`src/rtl/cpu_pkg.sv`:
```
// cpu_pkg: shared branch condition codes and branch resolver state encoding.
//   COND_*      3-bit condition codes carried on br_cond
//   br_state_t  resolver FSM states BR_IDLE..BR_FLUSH
package cpu_pkg;

   localparam logic [2:0] COND_ALWAYS = 3'b000;
   localparam logic [2:0] COND_Z      = 3'b001;
   localparam logic [2:0] COND_NZ     = 3'b010;
   localparam logic [2:0] COND_C      = 3'b011;
   localparam logic [2:0] COND_NC     = 3'b100;
   localparam logic [2:0] COND_HI     = 3'b101;
   localparam logic [2:0] COND_LS     = 3'b110;
   localparam logic [2:0] COND_NEVER  = 3'b111;

   typedef enum logic [1:0] {
      BR_IDLE,
      BR_WAIT_FLAGS,
      BR_EVAL,
      BR_FLUSH
   } br_state_t;

endpackage

```
`src/rtl/branch_cond_eval.sv`:
```
// branch_cond_eval: combinational evaluation of a branch condition code against the flags.
//   cond   in  3  condition code (COND_*)
//   c      in  1  carry flag
//   z      in  1  zero flag
//   taken  out 1  1 when the condition holds
module branch_cond_eval
   import cpu_pkg::*;
(
   input  logic [2:0] cond,
   input  logic       c,
   input  logic       z,
   output logic       taken
);

   always_comb begin
      taken = 1'b0;
      case (cond)
         COND_ALWAYS: taken = 1'b1;
         COND_Z:      taken = z;
         COND_NZ:     taken = !z;
         COND_C:      taken = c;
         COND_NC:     taken = !c;
         COND_HI:     taken = !c && !z;
         COND_LS:     taken = c || z;
         COND_NEVER:  taken = 1'b0;
         default:     taken = 1'b0;
      endcase
   end

endmodule

```
`src/rtl/branch_resolver.sv`:
```
// branch_resolver: resolves conditional branches against stored flags, loads the PC and flushes.
//   clk, reset             clock, synchronous active-high reset
//   br_valid/br_ready      request handshake; accepted only in IDLE
//   br_cond, br_target     condition code and target, captured on accept
//   flag_load              flags update at the next edge; forces a one-cycle wait
//   carry_flag, zero_flag  stored flags, sampled in EVAL
//   pc_load, pc_target     one-cycle PC load pulse and captured target
//   flush                  high FLUSH_CYCLES cycles starting with pc_load
//   stall                  high whenever not IDLE
//   br_done, br_taken      one-cycle resolution pulse and outcome
//   taken_cnt, ntaken_cnt  saturating statistics
module branch_resolver
   import cpu_pkg::*;
#(
   parameter int ADDR_W       = 16,
   parameter int FLUSH_CYCLES = 2,
   parameter int CNT_W        = 16
) (
   input  logic              clk,
   input  logic              reset,
   input  logic              br_valid,
   output logic              br_ready,
   input  logic [2:0]        br_cond,
   input  logic [ADDR_W-1:0] br_target,
   input  logic              flag_load,
   input  logic              carry_flag,
   input  logic              zero_flag,
   output logic              pc_load,
   output logic [ADDR_W-1:0] pc_target,
   output logic              flush,
   output logic              stall,
   output logic              br_done,
   output logic              br_taken,
   output logic [CNT_W-1:0]  taken_cnt,
   output logic [CNT_W-1:0]  ntaken_cnt
);

   // The first FLUSH cycle is counted at load time, so the counter starts one short.
   localparam logic [3:0] FLUSH_LOAD = 4'(FLUSH_CYCLES - 1);

   br_state_t  state, state_nxt;
   logic [2:0] cond;
   logic [3:0] flush_cnt;
   logic       cond_true;
   logic       accept;
   logic       resolve;

   branch_cond_eval u_eval (
      .cond  (cond),
      .c     (carry_flag),
      .z     (zero_flag),
      .taken (cond_true)
   );

   always_comb begin
      state_nxt = state;
      accept    = 1'b0;
      resolve   = 1'b0;
      case (state)
         BR_IDLE: begin
            accept    = br_valid;
            state_nxt = !br_valid ? BR_IDLE : flag_load ? BR_WAIT_FLAGS : BR_EVAL;
         end
         BR_WAIT_FLAGS: state_nxt = BR_EVAL;
         BR_EVAL: begin
            resolve   = 1'b1;
            state_nxt = cond_true ? BR_FLUSH : BR_IDLE;
         end
         BR_FLUSH: state_nxt = (flush_cnt == 4'd0) ? BR_IDLE : BR_FLUSH;
         default:  state_nxt = BR_IDLE;
      endcase
   end

   always_ff @(posedge clk) begin
      if (reset) begin
         state <= BR_IDLE;
      end else begin
         state <= state_nxt;
      end
   end

   always_ff @(posedge clk) begin
      if (reset) begin
         cond       <= COND_ALWAYS;
         pc_target  <= '0;
         flush_cnt  <= 4'd0;
         pc_load    <= 1'b0;
         br_done    <= 1'b0;
         br_taken   <= 1'b0;
         taken_cnt  <= '0;
         ntaken_cnt <= '0;
      end else begin
         if (accept) begin
            cond      <= br_cond;
            pc_target <= br_target;
         end
         flush_cnt <= (resolve && cond_true) ? FLUSH_LOAD :
                      (state == BR_FLUSH && flush_cnt != 4'd0) ? flush_cnt - 4'd1 : flush_cnt;
         pc_load  <= resolve && cond_true;
         br_done  <= resolve;
         br_taken <= resolve && cond_true;
         if (resolve && cond_true && taken_cnt != '1)
            taken_cnt <= taken_cnt + 1'b1;
         if (resolve && !cond_true && ntaken_cnt != '1)
            ntaken_cnt <= ntaken_cnt + 1'b1;
      end
   end

   assign flush    = (state == BR_FLUSH);
   assign stall    = (state != BR_IDLE);
   assign br_ready = (state == BR_IDLE);

endmodule

```
`config.mk`:
```
export PLATFORM = ihp-sg13g2
export DESIGN_NAME = branch_resolver
export DESIGN_NICKNAME = d
export VERILOG_FILES = /design/src/rtl/cpu_pkg.sv /design/src/rtl/branch_cond_eval.sv /design/src/rtl/branch_resolver.sv
export SDC_FILE = /design/constraint.sdc
export NUM_CORES = 1
export LEC_CHECK = 0
export BUFFER_PORTS_ARGS = -buffer_cell sg13g2_buf_1
export CAP_MARGIN = 15
export CORE_UTILIZATION = 50
export CTS_CLUSTER_DIAMETER = 40
export DETAILED_ROUTE_END_ITERATION = 6
export GPL_TIMING_DRIVEN = 0
export PLACE_DENSITY_LB_ADDON = 0.12
export SETUP_SLACK_MARGIN = 0.2
export SYNTH_ARGS = -nofsm -noshare
export SYNTH_HDL_FRONTEND = slang
export SYNTH_SLANG_ARGS = --single-unit
```
`constraint.sdc`:
```
create_clock -name clk -period 1.4 [get_ports clk]
set_input_delay 0.14 -clock clk [delete_from_list [all_inputs] [get_ports clk]]
set_output_delay 0.14 -clock clk [all_outputs]
set_load 0.01 [all_outputs]
```
`ihp-sg13g2_excerpts/config.mk`:
```
# Some lines of ihp-sg13g2/config.mk
# A value set with ?= is a default, which the design's own settings replace.
export DONT_USE_CELLS += \
sg13g2_lgcp_1 \
sg13g2_sighold \
sg13g2_slgcp_1 \
sg13g2_dfrbp_2
export CORE_MARGIN ?= 17.5
export PLACE_DENSITY ?= 0.65
export MIN_ROUTING_LAYER    ?= Metal2
export MAX_ROUTING_LAYER    ?= Metal5
```
`ihp-sg13g2_excerpts/tech.lef`:
```
# Some lines of ihp-sg13g2/lef/sg13g2_tech.lef
LAYER Metal1
  TYPE ROUTING ;
  DIRECTION HORIZONTAL ;
  PITCH 0.42 ;
  WIDTH 0.16 ;
END Metal1
LAYER Metal2
  TYPE ROUTING ;
  DIRECTION VERTICAL ;
  PITCH 0.48 ;
  WIDTH 0.20 ;
END Metal2
LAYER Metal3
  TYPE ROUTING ;
  DIRECTION HORIZONTAL ;
  PITCH 0.42 ;
  WIDTH 0.20 ;
END Metal3
LAYER Metal4
  TYPE ROUTING ;
  DIRECTION VERTICAL ;
  PITCH 0.48 ;
  WIDTH 0.20 ;
END Metal4
LAYER Metal5
  TYPE ROUTING ;
  DIRECTION HORIZONTAL ;
  PITCH 0.42 ;
  WIDTH 0.20 ;
END Metal5
# Some lines of ihp-sg13g2/lef/sg13g2_stdcell.lef
SITE CoreSite
  CLASS CORE ;
  SIZE 0.48 BY 3.78 ;
END CoreSite
```
`ihp-sg13g2_excerpts/setRC.tcl`:
```
# Some lines of ihp-sg13g2/setRC.tcl
# Resistance in kohm and capacitance in pF, per um of wire. Final timing uses extracted values instead.
set_layer_rc -layer Metal2 -resistance 2.53519E-03 -capacitance 1.69121E-04
set_layer_rc -layer Metal3 -resistance 1.54329E-03 -capacitance 1.82832E-04
set_layer_rc -layer Metal4 -resistance 6.31424E-04 -capacitance 1.66454E-04
set_layer_rc -layer Metal5 -resistance 6.84051E-04 -capacitance 8.57431E-05
set_wire_rc -signal -resistance 2.07259E-03 -capacitance 1.73072E-04
set_wire_rc -clock -resistance 2.48603E-03 -capacitance 1.44812E-04
```
`ihp-sg13g2_excerpts/cells.lib`:
```
/* Excerpt of the cell library that the flow read, with its values unchanged. It holds, for a
   selection of cell families, the type with the most instances after synthesis of the first run.
   Some cells of the worst setup path after layout of the first run are included. Delay tables are
   given for some arcs of that path. The other tables are samples, cut to their first index points.
   Everything else is left out. */
/* ihp-sg13g2/lib/sg13g2_stdcell_typ_1p20V_25C.lib */
library (sg13g2_stdcell_typ_1p20V_25C) {
  delay_model : table_lookup;
  capacitive_load_unit (1,pf);
  leakage_power_unit : "1pW";
  time_unit : "1ns";
  voltage_unit : "1V";
  nom_temperature : 25;
  nom_voltage : 1.2;
  operating_conditions (sg13g2_stdcell_typ_1p20V_25C) {
    process : 1;
    temperature : 25;
    voltage : 1.2;
  }
  lu_table_template (TIMING_DELAY_7x7ds1) {
    variable_1 : input_net_transition;
    variable_2 : total_output_net_capacitance;
  }
  power_lut_template (passive_POWER_7x1ds1) {
    variable_1 : input_transition_time;
  }
  cell (sg13g2_a21oi_1) {
    area : 9.072;
    cell_leakage_power : 114.477;
    pin (Y) {
      direction : "output";
      function : "!((A1*A2)+B1)";
      max_capacitance : 0.3;
    }
    pin (A1) {
      direction : "input";
      capacitance : 0.00301392;
    }
    pin (A2) {
      direction : "input";
      capacitance : 0.00304949;
    }
    pin (B1) {
      direction : "input";
      capacitance : 0.00287829;
    }
  }
  cell (sg13g2_buf_16) {
    area : 45.36;
    pin (X) {
      direction : "output";
      function : "A";
      max_capacitance : 4.8;
      timing () {
        related_pin : "A";
        timing_sense : positive_unate;
        timing_type : combinational;
        cell_rise (TIMING_DELAY_7x7ds1) {
          index_1 ("0.0186, 0.0966, 0.174, 0.3294, 0.6408, 1.263, 2.5074");
          index_2 ("0.001, 0.3744, 0.624, 1.0368, 1.728, 2.88, 4.8");
          values ( \
            "0.0559696, 0.129942, 0.174003, 0.246122, 0.366899, 0.567565, 0.901839", \
            "0.09361, 0.168776, 0.212744, 0.284899, 0.405533, 0.606663, 0.940961", \
            "0.118026, 0.195208, 0.238981, 0.311206, 0.431669, 0.632459, 0.966917", \
            "0.153532, 0.234971, 0.278392, 0.350112, 0.470125, 0.670778, 1.00496", \
            "0.20233, 0.294003, 0.336776, 0.408536, 0.527923, 0.72739, 1.06152", \
            "0.267844, 0.375442, 0.419163, 0.490642, 0.60992, 0.808407, 1.14129", \
            "0.357741, 0.487835, 0.534002, 0.609052, 0.728364, 0.926306, 1.25873" \
          );
        }
      }
    }
    pin (A) {
      direction : "input";
      capacitance : 0.0170499;
    }
  }
  cell (sg13g2_dfrbpq_1) {
    area : 48.9888;
    cell_leakage_power : 510.516;
    pin (Q) {
      direction : "output";
      function : "IQ";
      max_capacitance : 0.3;
    }
    pin (CLK) {
      direction : "input";
      capacitance : 0.00276968;
      internal_power () {
        rise_power (passive_POWER_7x1ds1) {
          index_1 ("0.0186, 0.0966, 0.174");
          values ( \
            "0.0110468, 0.0106605, 0.0106869" \
          );
        }
      }
    }
    pin (D) {
      direction : "input";
      capacitance : 0.00141962;
    }
    pin (RESET_B) {
      direction : "input";
      capacitance : 0.00508666;
    }
    ff (IQ,IQN) {
      clear : "RESET_B'";
      clocked_on : "CLK";
      next_state : "D";
    }
  }
  cell (sg13g2_nand2_1) {
    area : 7.2576;
    cell_leakage_power : 81.2456;
    pin (Y) {
      direction : "output";
      function : "!(A*B)";
      max_capacitance : 0.3;
    }
    pin (A) {
      direction : "input";
      capacitance : 0.00288593;
    }
    pin (B) {
      direction : "input";
      capacitance : 0.00297812;
    }
  }
  cell (sg13g2_nand3_1) {
    area : 9.072;
    pin (Y) {
      direction : "output";
      function : "!(A*B*C)";
      max_capacitance : 0.3;
      timing () {
        related_pin : "B";
        timing_sense : negative_unate;
        timing_type : combinational;
        cell_fall (TIMING_DELAY_7x7ds1) {
          index_1 ("0.0186, 0.0966, 0.174, 0.3294, 0.6408, 1.263, 2.5074");
          index_2 ("0.001, 0.0234, 0.039, 0.0648, 0.108, 0.18, 0.3");
          values ( \
            "0.0533148, 0.188643, 0.281644, 0.435409, 0.692412, 1.12095, 1.83511", \
            "0.0793009, 0.223065, 0.316535, 0.470481, 0.727995, 1.15692, 1.87092", \
            "0.0964369, 0.254611, 0.349713, 0.504202, 0.761771, 1.19054, 1.9057", \
            "0.119542, 0.308527, 0.411013, 0.569884, 0.82877, 1.25777, 1.97299", \
            "0.151558, 0.395689, 0.514605, 0.689952, 0.960926, 1.39386, 2.10871", \
            "0.19783, 0.52577, 0.675432, 0.886294, 1.19177, 1.65365, 2.38264", \
            "0.268195, 0.709684, 0.911292, 1.18024, 1.55747, 2.09096, 2.88425" \
          );
        }
      }
    }
    pin (A) {
      direction : "input";
      capacitance : 0.00287977;
    }
    pin (B) {
      direction : "input";
      capacitance : 0.00300949;
    }
    pin (C) {
      direction : "input";
      capacitance : 0.00297917;
    }
  }
  cell (sg13g2_nor4_2) {
    area : 21.7728;
    pin (Y) {
      direction : "output";
      function : "!(A+B+C+D)";
      max_capacitance : 0.6;
      timing () {
        related_pin : "C";
        timing_sense : negative_unate;
        timing_type : combinational;
        cell_rise (TIMING_DELAY_7x7ds1) {
          index_1 ("0.0186, 0.0966, 0.174, 0.3294, 0.6408, 1.263, 2.5074");
          index_2 ("0.001, 0.0468, 0.078, 0.1296, 0.216, 0.36, 0.6");
          values ( \
            "0.0914896, 0.366506, 0.550948, 0.855455, 1.36546, 2.2153, 3.6316", \
            "0.115165, 0.392629, 0.577629, 0.883228, 1.39341, 2.24354, 3.6603", \
            "0.13108, 0.416917, 0.602156, 0.908036, 1.41844, 2.26848, 3.6865", \
            "0.153907, 0.466131, 0.653109, 0.959166, 1.47017, 2.32141, 3.73868", \
            "0.184139, 0.555214, 0.753106, 1.06475, 1.57717, 2.42881, 3.84633", \
            "0.230443, 0.693614, 0.92144, 1.25852, 1.78741, 2.64101, 4.05772", \
            "0.308915, 0.898428, 1.17894, 1.57503, 2.16212, 3.05847, 4.48963" \
          );
        }
      }
    }
    pin (A) {
      direction : "input";
      capacitance : 0.00575888;
    }
    pin (B) {
      direction : "input";
      capacitance : 0.00571716;
    }
    pin (C) {
      direction : "input";
      capacitance : 0.00567206;
    }
    pin (D) {
      direction : "input";
      capacitance : 0.00553397;
    }
  }
}
```
Cells and area after synthesis of the first run, for the excerpt's cell types --
Instances and area:
- dfrbpq_1 | count 59, area of all instances 2890.3 um2
- nand2_1 | count 54, area of all instances 391.9 um2
- a21oi_1 | count 41, area of all instances 372.0 um2
- nand3_1 | count 17, area of all instances 154.2 um2
- nor4_2 | count 1, area of all instances 21.8 um2
- other types (22) | count 182, area of all instances 1834.2 um2
- all cells | count 354, area of all instances 5664.4 um2

Worst setup path after layout of the first run, arc by arc --
Extracted parasitics: loads include the wires, and delays are computed at the effective capacitance, not at the whole load.
Launch: path type reg2reg, clock arrival at the launching flip-flop 0.3294 ns
Arc by arc:
- dfrbpq_2 | arc CLK->Q, edges rise->rise, wire delay to the input 0.0000 ns, input slew 0.0318 ns, load capacitance 0.0102 pF, arc delay 0.1882 ns, output arrival 0.5176 ns
- nand4_1 | arc D->Y, edges rise->fall, wire delay to the input 0.0001 ns, input slew 0.0351 ns, load capacitance 0.0111 pF, arc delay 0.1688 ns, output arrival 0.6865 ns
- nor4_2 | arc C->Y, edges fall->rise, wire delay to the input 0.0001 ns, input slew 0.1520 ns, load capacitance 0.0179 pF, arc delay 0.2310 ns, output arrival 0.9176 ns
- and4_1 | arc A->X, edges rise->rise, wire delay to the input 0.0004 ns, input slew 0.2102 ns, load capacitance 0.0114 pF, arc delay 0.2164 ns, output arrival 1.1344 ns
- buf_8 | arc A->X, edges rise->rise, wire delay to the input 0.0002 ns, input slew 0.0721 ns, load capacitance 0.0269 pF, arc delay 0.0919 ns, output arrival 1.2265 ns
- buf_16 | arc A->X, edges rise->rise, wire delay to the input 0.0006 ns, input slew 0.0286 ns, load capacitance 0.0438 pF, arc delay 0.0692 ns, output arrival 1.2963 ns
- nand3_1 | arc B->Y, edges rise->fall, wire delay to the input 0.0004 ns, input slew 0.0248 ns, load capacitance 0.0074 pF, arc delay 0.0944 ns, output arrival 1.3911 ns
- a221oi_1 | arc B1->Y, edges fall->rise, wire delay to the input 0.0001 ns, input slew 0.0985 ns, load capacitance 0.0018 pF, arc delay 0.1297 ns, output arrival 1.5208 ns
At the end point: arrival 1.5208 ns, required time 1.5937 ns, path slack 0.0728 ns

==> out/metrics.cfg, run 1 <==
[run_status]
run_status=finished with violations
violations=fanout limit

[critical_path]
cp_slowest_stage_delay_ns=0.23
cp.arrival_ns=1.52
path_buf_inv=2
criticalPathCategory=flip-flop to flip-flop
worstPathRequired_ns=1.59
cp_max_fo=8
cp-end-kind=flip-flop
slowest_stage=nor4_2
cp-start-kind=flip-flop
crit_family=simple AND/OR/NAND/NOR gates
path_cells=nand4_1, nor4_2, and4_1, buf_8, buf_16, nand3_1, a221oi_1

[sta]
period_share=0.948
drv_slew=0
tightest_slew_ns=0.235
hold_violations=0
drv_fanout=1
rsz0062_at_grt=yes
max_freq_ghz=0.753
period_needed_ns=1.33
slew_headroom=0.906
finalWorstSetupSlack_ns=0.0728
setup_violations=0
worst_hold_slack_ns=0.111
clock_skew_ns=0.00441

[clock_tree]
tritoncts=built
clkTransAtPathRegs_ns=0.03
clk_path_buf_depth=2
clock_latency_ns=0.33
cts_made_buffers=17
cts-root-buf=buf_4
clock_sinks=59
cts-htree-levels=4

[routing]
wl_metal4_um=676
metal3_length_um=5580
post_drt_via_cell_ratio=5.64
vias=3396
dr.pass1.iters=4
drc=0
metal2Wirelength_um=7600
drtIter0Drc=320
routedWlPerCell_um=23.1
wl_um=13900
ant_nets=0

[floorplanning]
core_area_mm2=0.0108
taps=0
io_pins=79
die_area_mm2=0.0200
start_util=0.523
num_rows=27
die_w_um=141
die_h_um=141

[global_route]
overflow=0
grt_use_total=0.0940
grt_pass1_wl_um=21100
grt_max_degree=17
grt_pass1_vias=3224
antenna_found_initial=0

[final_layout]
antenna_cells=0
stdcell_area_mm2=0.00844
drive_above_1_share=0.128
stdcell_count=602
area_growth_pct=49.0
fin_nets=614
final_util=0.780

[placement]
dpl_cell_area_mm2=0.00680
pre_cts_ws_ns=-0.238
gp_congestion=0.506
dp.cells=506
dpl.hpwl_um=9260
portBuffers=77

[power]
powerDensity_mw_per_mm2=524
ir_drop_mv=13.2
p_leak_nw=215

[yosys]
syn_area_per_cell_um2=16.0
ys_seq_area_frac=0.510
syn_area_mm2=0.00566
synth-warning-count=1
netlist_instances=354
yosysUniqueCellTypes=27
synth-seq-cells=59

[job]
max_cap_violations=0

[hold_path]
min_path_type=primary input to flip-flop

-- kinds of logic (layout without fill, tap and decap cells) --
logic type,count (synthesis),count (layout),synth area share
mux,12,12,0.0384
simple gates,183,183,0.298
buf+inv,35,225,0.0436
xor+xnor,1,1,0.00256
other cells,1,59,0.00128
compound gates,63,63,0.106
flops,59,59,0.510
-- final timing paths --
kind           startpoint            end  slack, ns  cells after the start
min              br_valid  pc_target[14]       0.11                      4
max          taken_cnt[0]  taken_cnt[13]       0.07                      7
max reg2reg  taken_cnt[0]  taken_cnt[13]       0.07                      7
min reg2reg  flush_cnt[3]   flush_cnt[3]       0.29                      2
-- through the flow --
| stage | total power (W) | TNS, ns |
|---|---|---|
| floorplan | 0.00260 | 0 |
| global placement | 0.00270 | -0.0453 |
| detailed placement | 0.00273 | -2.02 |
| CTS | 0.00433 | 0 |
| global route | 0.00458 | 0 |
| finish | 0.00443 | 0 |
-- layout by cell type (no fill, tap or decap), types with 3 or more instances in the layout --
cell / n
buf_2: 9
nor4_2: 5
nand3b_1: 3
dfrbpq_1: 47
nand2_1: 52
buf_16: 6
a22oi_1: 3
buf_1: 143
a221oi_1: 4
mux2_1: 12
and2_1: 8
and4_1: 10
o21ai_1: 15
nor2_1: 25
a21oi_1: 37
dfrbpq_2: 12
tiehi: 59
a21oi_2: 4
nor3_2: 5
buf_4: 3
nor3_1: 6
buf_8: 25
inv_1: 19
nor2b_1: 11
nand4_1: 14
nand3_1: 17
or3_1: 12
dlygate4sd3_1: 20
-- worst register-to-register path, delay by kind of cell, from the launching register on --
kind / cells / stage delay (ns)
AO/OA/AOI/OAI: 1 / 0.13
buffers and inverters: 2 / 0.16
AND/OR/NAND/NOR: 4 / 0.71
flip-flops: 1 / 0.19
-- report_power, final --
group / switching (W) / internal (W)
registers: 0.0000288 / 0.00237
clock network: 0.000534 / 0.000950
logic: 0.000268 / 0.000274
-- timing repair --
action / in CTS / in global routing
gates resized for setup: 36 / 41
hold buffers: 20 / 0
pin swaps: 16 / 34
setup buffers: 25 / 19
endpoints found under the setup margin: 37 / 40
hold endpoints to repair: 20 / 0
-- synthesized netlist by cell type (all sizes together) --
| cell type | instances | area share |
|---|---|---|
| nor2b | 13 | 0.021 |
| nand2b | 2 | 0.0032 |
| tiehi | 1 | 0.0013 |
| a221oi | 4 | 0.010 |
| dfrbpq | 59 | 0.51 |
| nor4 | 7 | 0.015 |
| and2 | 9 | 0.014 |
| nand4 | 14 | 0.027 |
| nand3b | 3 | 0.0067 |
| and4 | 11 | 0.028 |
| xnor2 | 1 | 0.0026 |
| a21oi | 41 | 0.066 |
| mux2 | 12 | 0.038 |
| nor2 | 27 | 0.035 |
| or3 | 12 | 0.027 |
| and3 | 2 | 0.0045 |
| a22oi | 3 | 0.0057 |
| buf | 21 | 0.030 |
| o21ai | 15 | 0.024 |
| inv | 14 | 0.013 |
| nor3 | 11 | 0.018 |
| nand2 | 54 | 0.069 |
| nand3 | 17 | 0.027 |
| or4 | 1 | 0.0026 |
-- sequential cells by signal, summed over array words and instances, names as in the netlist --
signal,cells
br_taken,1
cond,3
state,2
taken_cnt,16
pc_target,16
br_done,1
ntaken_cnt,16
flush_cnt,4
-- cell type report --
cell class / count / area, um^2
sequential: 59 / 2910
clock buffer: 27 / 464
fill: 424 / 2380
tie: 59 / 428
inverter: 14 / 76.2
clock inverter: 5 / 27.2
buffer: 21 / 283
timing repair buffer: 158 / 1600
multi-input combinational: 259 / 2650
-- layer usage --
layer   track usage  part of all wire  vias up
Metal5            0            0.0020        -
Metal4     0.000930             0.049        2
Metal3        0.135              0.40      137
Metal2        0.254              0.55     1534
Metal1            -                 -     1723
No activity file was read; power rests on OpenSTA's default activity.
==> run 2: changes to the inputs <==
CAP_MARGIN = not set   (was 15)
CELL_PAD_IN_SITES_DETAIL_PLACEMENT = 1   (was not set)
CELL_PAD_IN_SITES_GLOBAL_PLACEMENT = 2   (was not set)
CORE_UTILIZATION = 32   (was 50)
clock period = 1.2 ns   (was 1.4 ns; I/O delays follow)
==> run 2 against run 1 <==
Net effect:
- die area rose by 41%
- flip-flop and latch count did not move
- sequential share of layout area fell by 2.2 points
- cell count up 1.3%
- the flow finishes with violations (fanout limit, setup timing)
- combinational power grew 63%
- count of clock-buffer cells in the layout did not move
- critical path depth grew 1
- via count down 4.9%
- global-route usage decreased by 2.1 points
==> out/metrics.cfg, run 2 (synthesized netlist as in run 1, its figures left out) <==
[floorplanning]
taps=0  ; unchanged
die_area_mm2=0.0282  ; was 0.0200 mm^2
die_h_um=168  ; was 141 um
die_w_um=168  ; was 141 um
start_util=0.333  ; was 0.523
core_area_mm2=0.0170  ; was 0.0108 mm^2
num_rows=34  ; was 27
io_pins=79  ; unchanged

[sta]
drv_fanout=1  ; unchanged
rsz0062_at_grt=yes  ; unchanged
max_freq_ghz=0.764  ; was 0.753 GHz
period_needed_ns=1.31  ; was 1.33 ns
hold_violations=0  ; unchanged
period_share=1.09  ; was 0.948
finalWorstSetupSlack_ns=-0.110  ; was 0.0728 ns
tightest_slew_ns=0.208  ; was 0.235 ns
slew_headroom=0.917  ; was 0.906
clock_skew_ns=0.00609  ; was 0.00441 ns
setup_violations=10  ; was 0
drv_slew=0  ; unchanged

[global_route]
grt_pass1_vias=3462  ; was 3224
antenna_found_initial=0  ; unchanged
overflow=0  ; unchanged
grt_use_total=0.0733  ; was 0.0940
grt_max_degree=17  ; unchanged
grt_pass1_wl_um=23300  ; was 21100 um

[placement]
dpl.hpwl_um=10200  ; was 9260 um
gp_congestion=0.506  ; about the same
pre_cts_ws_ns=-0.510  ; was -0.238 ns
portBuffers=77  ; unchanged

[final_layout]
seqCellArea_mm2=0.00294  ; was 0.00291 mm^2
fill_cells=1148  ; was 424
area_growth_pct=60.3  ; was 49.0%
most-common-layout-cells=127 x buf_1, 59 x tiehi, 39 x buf_8  ; was 143 x buf_1, 59 x tiehi, 52 x nand2_1
antenna_cells=0  ; unchanged
drive_above_1_share=0.234  ; was 0.128
fin_nets=622  ; was 614
multi_input_area_mm2=0.00277  ; was 0.00265 mm^2
layout_commonest_cell=buf_1  ; unchanged
reg_top3=ntaken_cnt: 16 flops, pc_target: 16 flops, taken_cnt: 16 flops  ; unchanged

[critical_path]
r2r-start=taken_cnt[2]  ; was taken_cnt[0]
r2r_slack_ns=-0.11  ; was 0.07 ns
reg2reg_to=taken_cnt[10]  ; was taken_cnt[13]
worstPathRequired_ns=1.41  ; was 1.59 ns
cp.arrival_ns=1.52  ; about the same
criticalPathCategory=flip-flop to flip-flop  ; unchanged
cp-end-kind=flip-flop  ; unchanged
r2r_cells=8  ; was 7
cp-start-kind=flip-flop  ; unchanged
worstSetupEndpoint=taken_cnt[10]  ; was taken_cnt[13]
cp_slowest_stage_delay_ns=0.22  ; was 0.23 ns
slowest_stage=nor4_2  ; unchanged
path_cells=nand4_1, nor4_2, and4_1, buf_8, buf_16, buf_1, nand3b_1, a21oi_1  ; was nand4_1, nor4_2, and4_1, buf_8, buf_16, nand3_1, a221oi_1
critPathLaunch=taken_cnt[2]  ; was taken_cnt[0]
cp_max_fo=8  ; unchanged

[routing]
post_drt_via_cell_ratio=5.30  ; was 5.64
routedWlPerCell_um=24.5  ; was 23.1 um
dr.pass1.iters=4  ; unchanged
drc=0  ; unchanged
ant_nets=0  ; unchanged
vias=3231  ; was 3396
drtIter0Drc=139  ; was 320
wl_um=14900  ; was 13900 um

[power]
power_frac_seq=0.515  ; was 0.542
p_leak_nw=508  ; was 215 nW
ir_drop_mv=14.1  ; was 13.2 mV
net-switching-power_w=0.00104  ; was 0.000831 W
switching_share=0.192  ; was 0.188
powerDensity_mw_per_mm2=598  ; was 524 mW/mm^2
power_w=0.00543  ; was 0.00443 W
clkPwrFrac=0.322  ; was 0.336
p_comb_frac=0.163  ; was 0.122
p_int_w=0.00439  ; was 0.00359 W

[clock_tree]
clkTransAtPathRegs_ns=0.03  ; about the same
clock_latency_ns=0.33  ; about the same
cts-root-buf=buf_4  ; unchanged
clock_sinks=59  ; unchanged
tritoncts=built  ; unchanged
cts_made_buffers=17  ; unchanged
clk_path_buf_depth=2  ; unchanged
cts-htree-levels=4  ; unchanged

[run_status]
run_status=finished with violations  ; unchanged
violations=fanout limit, setup timing  ; was fanout limit

[job]
max_cap_violations=0  ; unchanged

[hold_path]
min_path_type=primary input to flip-flop  ; unchanged
hp-start=br_valid  ; unchanged

## run 2: cell type report
type | instances | share of cell area
Sequential cell | 59 | 0.323
Multi-Input combinational cell | 259 | 0.304
Timing Repair Buffer | 166 | 0.222
Clock buffer | 27 | 0.0511
Tie cell | 59 | 0.0472
Buffer | 21 | 0.0398
Inverter | 14 | 0.00899
Clock inverter | 5 | 0.00300
## run 2: how the worst min path moves through the flow
| stage | endpoint | slack [ns] | cells after the start |
|---|---|---|---|
| after global routing | state[1] | 0.11 | 4 |
| after global placement | pc_target[14] | 0.28 | 2 |
| final | state[1] | 0.12 | 4 |
| after detailed placement | pc_target[8] | 0.29 | 2 |
| after CTS | state[1] | 0.11 | 4 |
| after floorplan | pc_target[0] | 0.23 | 2 |
## run 2: critical path: cells and delay by family, from the launching register on
kind | cells | cell delay (ns)
flops | 1 | 0.19
compound gates | 1 | 0.07
simple gates | 4 | 0.70
buf+inv | 3 | 0.23
## run 2: per-stage QoR
step	instance area [um^2]	cells	setup TNS, ns	hold WS [ns]	utilization
2_1_floorplan	6280	412	-0.133	0.226	-
3_3_place_gp	6840	489	-2.54	0.284	0.402
3_5_place_dp	6970	506	-6.98	0.289	0.409
4_1_cts	8610	597	-0.523	0.114	0.506
5_1_grt	9080	610	-2.68	0.114	0.533
6_report	9080	610	-0.606	0.116	0.533
## run 2: power by group through the flow
stage	Combinational (W)	Sequential [W]	Clock [W]
after floorplan	0.000244	0.00283	0
after global placement	0.000393	0.00282	0
after detailed placement	0.000420	0.00283	0
after CTS	0.000729	0.00280	0.00181
after global routing	0.000950	0.00281	0.00190
final	0.000883	0.00280	0.00175
## run 2: routing by layer
metal / share of wire / GRT usage / wire length [um]
Metal5: 0 / 0 / 0
Metal4: 0.0084 / 0.00113 / 125
Metal3: 0.43 / 0.111 / 6350
Metal2: 0.57 / 0.190 / 8460
## run 2: repair_timing
action / in CTS / in global routing
cloned: 0 / 0
hold buffers: 20 / 0
setup endpoints to repair: 55 / 59
pin swaps: 44 / 29
gates resized for setup: 66 / 61
endpoints found under the hold margin: 20 / 0
setup buffers: 39 / 13
==> run 3: changes to the inputs <==
PLACE_DENSITY = 0.84   (was not set)
PLACE_DENSITY_LB_ADDON = not set   (was 0.12)
==> run 3 against run 2 <==
Net effect:
- the run still ends with fanout limit, setup timing unresolved
- combinational power down 15%
- core utilization shrank 1.1 points
- die area unchanged
- sequential share of layout area up 0.65 points
- critical path type unchanged
==> out/metrics.cfg, run 3 (synthesized netlist as in run 1, its figures left out) <==
[run_status]
run_status=finished with violations  ; unchanged
violations=fanout limit, setup timing  ; unchanged

[sta]
finalWorstSetupSlack_ns=-0.0975  ; was -0.110 ns
setup_tns_ns=-0.606  ; about the same
setup_violations=21  ; was 10
hold_violations=0  ; unchanged
period_share=1.08  ; was 1.09
clock_skew_ns=0.00548  ; was 0.00609 ns
max_freq_ghz=0.771  ; was 0.764 GHz
drv_slew=0  ; unchanged
drv_fanout=1  ; unchanged
tightest_slew_ns=0.238  ; was 0.208 ns
period_needed_ns=1.30  ; was 1.31 ns
rsz0062_at_grt=yes  ; unchanged
worst_hold_slack_ns=0.111  ; was 0.116 ns
slew_headroom=0.905  ; was 0.917

[floorplanning]
io_pins=79  ; unchanged
num_rows=34  ; unchanged
die_h_um=168  ; unchanged
taps=0  ; unchanged
die_area_mm2=0.0282  ; unchanged
core_area_mm2=0.0170  ; unchanged
die_w_um=168  ; unchanged
start_util=0.333  ; unchanged

[critical_path]
cp-start-kind=flip-flop  ; unchanged
cp_max_fo=8  ; unchanged
cp.arrival_ns=1.49  ; was 1.52 ns
criticalPathCategory=flip-flop to flip-flop  ; unchanged
path_buf_inv=3  ; unchanged
cp-end-kind=flip-flop  ; unchanged
cp_slowest_stage_delay_ns=0.22  ; about the same
slowest_stage=and4_1  ; was nor4_2
path_cells=nand4_1, buf_2, nor4_2, and4_1, buf_8, buf_16, nand3_1, a221oi_1  ; was nand4_1, nor4_2, and4_1, buf_8, buf_16, buf_1, nand3b_1, a21oi_1
crit_family=simple AND/OR/NAND/NOR gates  ; unchanged
worstPathRequired_ns=1.39  ; was 1.41 ns

[routing]
drtIter0Drc=184  ; was 139
drc=0  ; unchanged
ant_nets=0  ; unchanged
vias=3338  ; was 3231
post_drt_via_cell_ratio=5.36  ; was 5.30
wl_um=15900  ; was 14900 um
routedWlPerCell_um=25.6  ; was 24.5 um
dr.pass1.iters=4  ; unchanged

[clock_tree]
cts-root-buf=buf_4  ; unchanged
tritoncts=built  ; unchanged
clock_sinks=59  ; unchanged
clkTransAtPathRegs_ns=0.03  ; about the same
clock_latency_ns=0.34  ; was 0.33 ns
cts_made_buffers=17  ; unchanged
cts-htree-levels=4  ; unchanged
clk_path_buf_depth=2  ; unchanged

[final_layout]
seqCellArea_mm2=0.00294  ; unchanged
fill_cells=1169  ; was 1148
stdcell_area_mm2=0.00890  ; was 0.00908 mm^2
most-common-layout-cells=150 x buf_1, 59 x tiehi, 50 x nand2_1  ; was 127 x buf_1, 59 x tiehi, 39 x buf_8
antenna_cells=0  ; unchanged
layout_commonest_cell=buf_1  ; unchanged
drive_above_1_share=0.188  ; was 0.234
fin_nets=636  ; was 622
reg_top3=ntaken_cnt: 16 flops, pc_target: 16 flops, taken_cnt: 16 flops  ; unchanged
multi_input_area_mm2=0.00271  ; was 0.00277 mm^2
area_growth_pct=57.1  ; was 60.3%

[global_route]
antenna_found_initial=0  ; unchanged
globalRoutemetal3Util=0.117  ; was 0.111
grt_use_total=0.0766  ; was 0.0733
grt_pass1_vias=3515  ; was 3462
grt_pass1_wl_um=24400  ; was 23300 um
grt_busiest_layer=Metal2  ; unchanged
use_metal4=0  ; was 0.00113
grt_max_degree=17  ; unchanged
use_metal2=0.199  ; was 0.190
overflow=0  ; unchanged

[power]
ir_drop_mv=11.3  ; was 14.1 mV
p_leak_nw=509  ; was 508 nW
powerDensity_mw_per_mm2=597  ; was 598 mW/mm^2

[placement]
dpl.hpwl_um=10400  ; was 10200 um
portBuffers=77  ; unchanged
gp_congestion=0.543  ; was 0.506
dpl_cell_area_mm2=0.00697  ; unchanged

[job]
max_cap_violations=0  ; unchanged

[hold_path]
min_path_type=primary input to flip-flop  ; unchanged

==> run 3: worst paths after layout <==
| kind | from | endpoint | slack [ns] | cells past startpoint |
|---|---|---|---|---|
| worst max-delay path | taken_cnt[3] | taken_cnt[13] | -0.1 | 8 |
| worst min-delay path | br_valid | pc_target[12] | 0.11 | 4 |
| worst max register to register | taken_cnt[3] | taken_cnt[13] | -0.1 | 8 |
| worst min register to register | pc_target[2] | pc_target[2] | 0.30 | 2 |
==> run 3: layout make-up <==
| type | instances | share of cell area |
|---|---|---|
| plain buffers | 21 | 0.0320 |
| clock inverters | 5 | 0.00306 |
| repair buffers | 180 | 0.223 |
| multi-input cells | 259 | 0.304 |
| clock buffers | 26 | 0.0514 |
| inverters | 14 | 0.00856 |
| flip-flops and latches | 59 | 0.330 |
| tie cells | 59 | 0.0481 |
==> run 3: worst min-delay path, stage by stage <==
cell     delay (ns)
buf_1          0.07
nand2_1        0.10
nand2_1        0.06
a21oi_1        0.05
==> run 3: report_power, final <==
| part | total (W) | switching [W] | internal, W |
|---|---|---|---|
| clock | 0.00176 | 0.000662 | 0.00110 |
| sequential | 0.00280 | 0.0000325 | 0.00277 |
| combinational | 0.000751 | 0.000345 | 0.000406 |
| total | 0.00531 | 0.00104 | 0.00427 |
==> run 3: per-stage QoR <==
| stage | utilization | setup WS [ns] | instances | total power, W |
|---|---|---|---|---|
| floorplan | - | -0.0528 | 412 | 0.00308 |
| global placement | 0.402 | -0.274 | 489 | 0.00321 |
| detailed placement | 0.409 | -0.513 | 506 | 0.00325 |
| CTS | 0.501 | -0.137 | 593 | 0.00526 |
| global route | 0.523 | -0.210 | 623 | 0.00549 |
| finish | 0.523 | -0.0975 | 623 | 0.00531 |
==> run 3: what timing repair did <==
| action | CTS | global route |
|---|---|---|
| hold buffers | 20 | 0 |
| endpoints found under the setup margin | 54 | 60 |
| setup buffers | 36 | 30 |
| pin swaps | 46 | 29 |
| gates resized for setup | 64 | 23 |
| endpoints found under the hold margin | 20 | 0 |
==> run 3: routing by layer <==
metal	wire length, um	vias up
Metal5	0	-
Metal1	-	1762
Metal2	9000	1525
Metal3	6720	51
Metal4	215	0
